--- config.mk ---
export PLATFORM = asap7
export DESIGN_NAME = reg_file_dump_reader
export DESIGN_NICKNAME = d
export VERILOG_FILES = /design/src/rtl/reg_file_dump_reader.sv
export SDC_FILE = /design/constraint.sdc
export NUM_CORES = 1
export LEC_CHECK = 0
export ABC_AREA = 1
export BUFFER_PORTS_ARGS = -buffer_cell BUFx2_ASAP7_75t_R
export CAP_MARGIN = 5
export CELL_PAD_IN_SITES_DETAIL_PLACEMENT = 1
export CELL_PAD_IN_SITES_GLOBAL_PLACEMENT = 2
export CORE_MARGIN = 1
export CORE_UTILIZATION = 28
export CORNER = TC
export CTS_BUF_LIST = BUFx4_ASAP7_75t_R BUFx8_ASAP7_75t_R BUFx16f_ASAP7_75t_R
export CTS_CLUSTER_DIAMETER = 50
export CTS_CLUSTER_SIZE = 25
export DETAILED_ROUTE_END_ITERATION = 8
export GPL_ROUTABILITY_DRIVEN = 1
export GPL_TIMING_DRIVEN = 1
export PLACE_DENSITY_LB_ADDON = 0.1
export SYNTH_ARGS = -nofsm -noshare
export SYNTH_HDL_FRONTEND = slang
export SYNTH_SLANG_ARGS = --single-unit
export TNS_END_PERCENT = 50
--- constraint.sdc ---
# times in ps, capacitances in fF
create_clock -name CLK -period 220 [get_ports CLK]
set_clock_uncertainty 5 [all_clocks]
set_input_delay 44 -clock CLK [delete_from_list [all_inputs] [get_ports CLK]]
set_output_delay 44 -clock CLK [all_outputs]
set_load 2 [all_outputs]
--- src/rtl/reg_file_dump_reader.sv ---
// Read-side sequencer that walks a register-file address range on one read
// port and streams each word out on a valid/ready interface with index and last flag.
module reg_file_dump_reader #(
    parameter int DATA_W     = 32,
    parameter int ADDR_W     = 4,
    parameter int RD_LATENCY = 0
) (
    input  logic              CLK,
    input  logic              RST,
    input  logic              START,
    input  logic              ABORT,
    input  logic [ADDR_W-1:0] FIRST_ADDR,
    input  logic [ADDR_W-1:0] LAST_ADDR,
    output logic [ADDR_W-1:0] RF_ADDRS,
    input  logic [DATA_W-1:0] RF_DATA,
    output logic              OUT_VALID,
    input  logic              OUT_READY,
    output logic [DATA_W-1:0] OUT_DATA,
    output logic [ADDR_W-1:0] OUT_INDEX,
    output logic              OUT_LAST,
    output logic              BUSY,
    output logic              DONE
);

    typedef enum logic [1:0] {
        S_IDLE,
        S_FETCH,
        S_WAIT,
        S_SEND
    } state_t;

    state_t            state_q, state_d;
    logic [ADDR_W-1:0] cur_q, cur_d;
    logic [ADDR_W-1:0] last_q, last_d;
    logic [DATA_W-1:0] out_data_q, out_data_d;
    logic [ADDR_W-1:0] out_index_q, out_index_d;
    logic              out_last_q, out_last_d;
    logic              done_q, done_d;
    logic              handshake;
    logic              at_last;

    assign handshake = (state_q == S_SEND) && OUT_READY;
    assign at_last   = (cur_q == last_q);

    always_comb begin
        // NOTE: every signal gets its hold value first so no path through the case infers a latch.
        state_d     = state_q;
        cur_d       = cur_q;
        last_d      = last_q;
        out_data_d  = out_data_q;
        out_index_d = out_index_q;
        out_last_d  = out_last_q;
        done_d      = 1'b0;

        unique case (state_q)
            S_IDLE: begin
                // START outranks ABORT here; ABORT has nothing to cancel in IDLE.
                if (START) begin
                    cur_d   = FIRST_ADDR;
                    last_d  = LAST_ADDR;
                    state_d = S_FETCH;
                end
            end
            S_FETCH: begin
                if (ABORT) begin
                    state_d    = S_IDLE;
                    out_last_d = 1'b0;
                end else if (RD_LATENCY == 0) begin
                    out_data_d  = RF_DATA;
                    out_index_d = cur_q;
                    out_last_d  = at_last;
                    state_d     = S_SEND;
                end else begin
                    state_d = S_WAIT;
                end
            end
            S_WAIT: begin
                if (ABORT) begin
                    state_d    = S_IDLE;
                    out_last_d = 1'b0;
                end else begin
                    out_data_d  = RF_DATA;
                    out_index_d = cur_q;
                    out_last_d  = at_last;
                    state_d     = S_SEND;
                end
            end
            S_SEND: begin
                // A final handshake completes the dump even if ABORT arrives with it.
                if (handshake && at_last) begin
                    state_d    = S_IDLE;
                    out_last_d = 1'b0;
                    done_d     = 1'b1;
                end else if (ABORT) begin
                    state_d    = S_IDLE;
                    out_last_d = 1'b0;
                end else if (handshake) begin
                    cur_d   = cur_q + ADDR_W'(1);
                    state_d = S_FETCH;
                end
            end
            default: state_d = S_IDLE;
        endcase
    end

    always_ff @(posedge CLK) begin
        // NOTE: non-blocking assignments so every flop samples pre-edge values regardless of statement order.
        if (RST) begin
            state_q     <= S_IDLE;
            cur_q       <= '0;
            last_q      <= '0;
            out_data_q  <= '0;
            out_index_q <= '0;
            out_last_q  <= 1'b0;
            done_q      <= 1'b0;
        end else begin
            state_q     <= state_d;
            cur_q       <= cur_d;
            last_q      <= last_d;
            out_data_q  <= out_data_d;
            out_index_q <= out_index_d;
            out_last_q  <= out_last_d;
            done_q      <= done_d;
        end
    end

    // The read address is the current cursor; it parks on its last value in IDLE.
    assign RF_ADDRS  = cur_q;
    assign OUT_VALID = (state_q == S_SEND);
    assign OUT_DATA  = out_data_q;
    assign OUT_INDEX = out_index_q;
    assign OUT_LAST  = out_last_q;
    assign BUSY      = (state_q != S_IDLE);
    assign DONE      = done_q;

endmodule
==> flow_summary_export.csv <==
group,metric,value,unit
outcome,status,"finished with violations",
outcome,violations,"setup timing",
clock_tree,cts_root_buf,"BUFx4",
synth,synth_ff_type,"DFFHQNx1",
sta,hold_viol_final,0,
min_path,hp-class,"in2reg",
place,port_buffers,88,
synth,syn-num-nets,292,
synth,synth.top_cells.by_area,"DFFHQNx1 (44%), OA21x2 (24%), INVx1 (6.4%), AOI21x1 (2.6%), OAI21x1 (2.6%)",
sta,worst-slew-pin-transition,48.1,ps
clock_tree,numCtsBuffers,5,
die,die_x,12.6,um
die,core_area,111,um^2
sta,period_needed,253,ps
routing,dr.pass1.iters,2,
synth,netlist_top_cells_count,"OA21x2 (75), DFFHQNx1 (48), INVx1 (46)",
synth,synth.most_common_cell,"OA21x2",
power_and_ir_drop,peakVddDrop,4.53,mV
synth,ys_seq_elements,48,
die,ioPinCount,89,
routing,top_layer,"M5",
clock_tree,cts_tree,"built",
power_and_ir_drop,p_leak,50.0,nW
cells_and_area,area_delta_synth_final,50.4,%
clock_tree,clkLatencyLatePin,58,ps
routing,drc_errors,0,
global_route,grt_usage,6.02,%
setup_path,endpoint_kind,"output pin",
routing,wire_per_inst,1.61,um
sta,worst_hold_slack,9.78,ps
sta,fin_ws,-32.8,ps
setup_path,slowest_delay,71,ps
die,rows,39,
sta,finalCritPeriodShare,115,%
synth,synth_top_area_cell,"DFFHQNx1",
routing,wl_m3,358,um
place,gp_congestion,0.498,
routing,wl_m2,315,um
die,start_util,28.4,%
power_and_ir_drop,power_density,14200,mW/mm^2
routing,wl,773,um
clock_tree,h-tree-depth,2,
synth,async_flop_share,0,%
synth,syn_area,31.6,um^2
global_route,grt_pass1_vias,2705,
sta,rsz0062_at_grt,"yes",
die,die_area,159,um^2
synth,synthCells,247,
cells_and_area,drive_gt1_share,67.7,%
setup_path,cp.required,171,ps
clock_tree,cts_sinks,48,
routing,drtIter0Drc,11,
sta,drv_slew,0,
sta,setup_viol,44,
global_route,grt_pass1_wl,1240,um
synth,syn_area_per_cell,0.128,um^2
synth,ys_warn_count,1,
setup_path,start_kind,"flip-flop",
routing,drtAntennaViolNets,0,
sta,setup-tns-final,-948,ps
power_and_ir_drop,total_power,677,uW
place,hpwlAfterDp,558,um
die,die_height,12.6,um
routing,viasPerCell,5.46,
global_route,gr-total-overflow,0,
cells_and_area,nets,446,
cells_and_area,diodes,0,
setup_path,crit_chain,"INVx2 > NAND2x2 > BUFx6f > INVx4 > BUFx6f",
routing,dr_wl_m4,50,um
flow_run,max_cap_viol_count,0,
setup_path,crit_path_max_fanout,4,
synth,ys_seq_area_share,44.3,%
synth,synth_top_cell_area_share,44.3,%
synth,synth.distinct_cells,20,
sta,max_freq,3.96,GHz
global_route,grt_max_degree,30,
sta,relSlewSlack,85.0,%
setup_path,cp_slowest_cell,"DFFHQNx1",
clock_tree,clockBufferDepth,2,
setup_path,worst-endpoint-arrival,204,ps
setup_path,worstSetupPathType,"reg2out",
clock_tree,clk_pin_slew,27,ps
routing,via_count,2619,
setup_path,path_common_cell,"BUFx6f",
## path summary, 6_finish.rpt
path,slack (ps),startpoint,end,cells past startpoint
max,-33,state_q[0],OUT_VALID,5
min reg2reg,59,OUT_LAST,OUT_LAST,3
max reg2reg,-27,state_q[1],OUT_DATA[2],8
min,10,RST,RF_ADDRS[1],3
## timing repair
item                       in CTS  in global routing
pin swaps                       3                 37
setup buffers                  14                  1
hold buffers                   31                  1
cloned                          3                  0
setup endpoints to repair      42                 53
gates resized for setup        31                 15
hold endpoints to repair       31                  1
## metal layers
| layer | global-route usage [%] | vias up |
|---|---|---|
| M2 | 12.4 | 1353 |
| M4 | 2.47 | 62 |
| M7 | 0 | - |
| M3 | 11.8 | 117 |
| M5 | 2.93 | 0 |
| M1 | - | 1087 |
| M6 | 0 | 0 |
## state kept, by name, indices dropped and copies added (netlist names)
register,count
RF_ADDRS,4
OUT_INDEX,4
last_q,4
OUT_DATA,32
OUT_LAST,1
state_q,2
DONE,1
## cell usage in the layout (no fill, tap or decap)
master      n
AND2x2      7
AND2x4      1
AND2x6      1
AND3x1      2
AND3x2      1
AO21x1      8
AOI21x1     7
BUFx12f     2
BUFx2     114
BUFx3      28
BUFx4       5
BUFx4f      1
BUFx6f     15
BUFx8       2
DFFHQNx1   48
INVx1      40
INVx2       3
INVx3       3
INVx4       4
NAND2x1     9
NAND2x2     1
NOR2x1      8
NOR2x2      2
OA21x2     75
OAI21x1     7
OR3x1       1
XNOR2x2     4
XOR2x2      3
## stage by stage
step / area, um^2 / std cells / util (%) / setup slack (ps)
3_3_place_gp: 41.4 / 423 / 37.2 / -6.49
3_5_place_dp: 41.4 / 423 / 37.2 / -8.88
6_report: 47.5 / 480 / 42.7 / -32.8
5_1_grt: 47.5 / 480 / 42.7 / -40.2
2_1_floorplan: 31.6 / 247 / - / -18.7
4_1_cts: 46.9 / 478 / 42.0 / -35.9
## worst max-delay path, delay by kind of cell (launching register included)
kind                   cells  cell delay, ps
AND/OR/NAND/NOR            1              15
flip-flops                 1              71
buffers and inverters      4              59
## where the power goes
group	leakage, nW	total (mW)	internal (mW)	switching, mW
combinational	38.1	0.219	0.125	0.0940
clock	1.15	0.157	0.0736	0.0838
sequential	10.7	0.301	0.292	0.00844
total	50.0	0.677	0.490	0.186
## cell type report
cell class / count / area, um^2
multi-input combinational: 137 / 14.3
clock buffer: 7 / 0.860
clock inverter: 1 / 0.0729
fill: 763 / 63.9
sequential: 48 / 14.0
timing repair buffer: 160 / 13.6
tap: 78 / 2.27
inverter: 49 / 2.42
## cells by family after synthesis
family / share of synthesized area (%)
buffers and inverters: 10.9
AO/OA/AOI/OAI: 31.6
XOR/XNOR: 3.55
flip-flops: 44.3
AND/OR/NAND/NOR: 9.69
(Power assumes the default switching activity.)
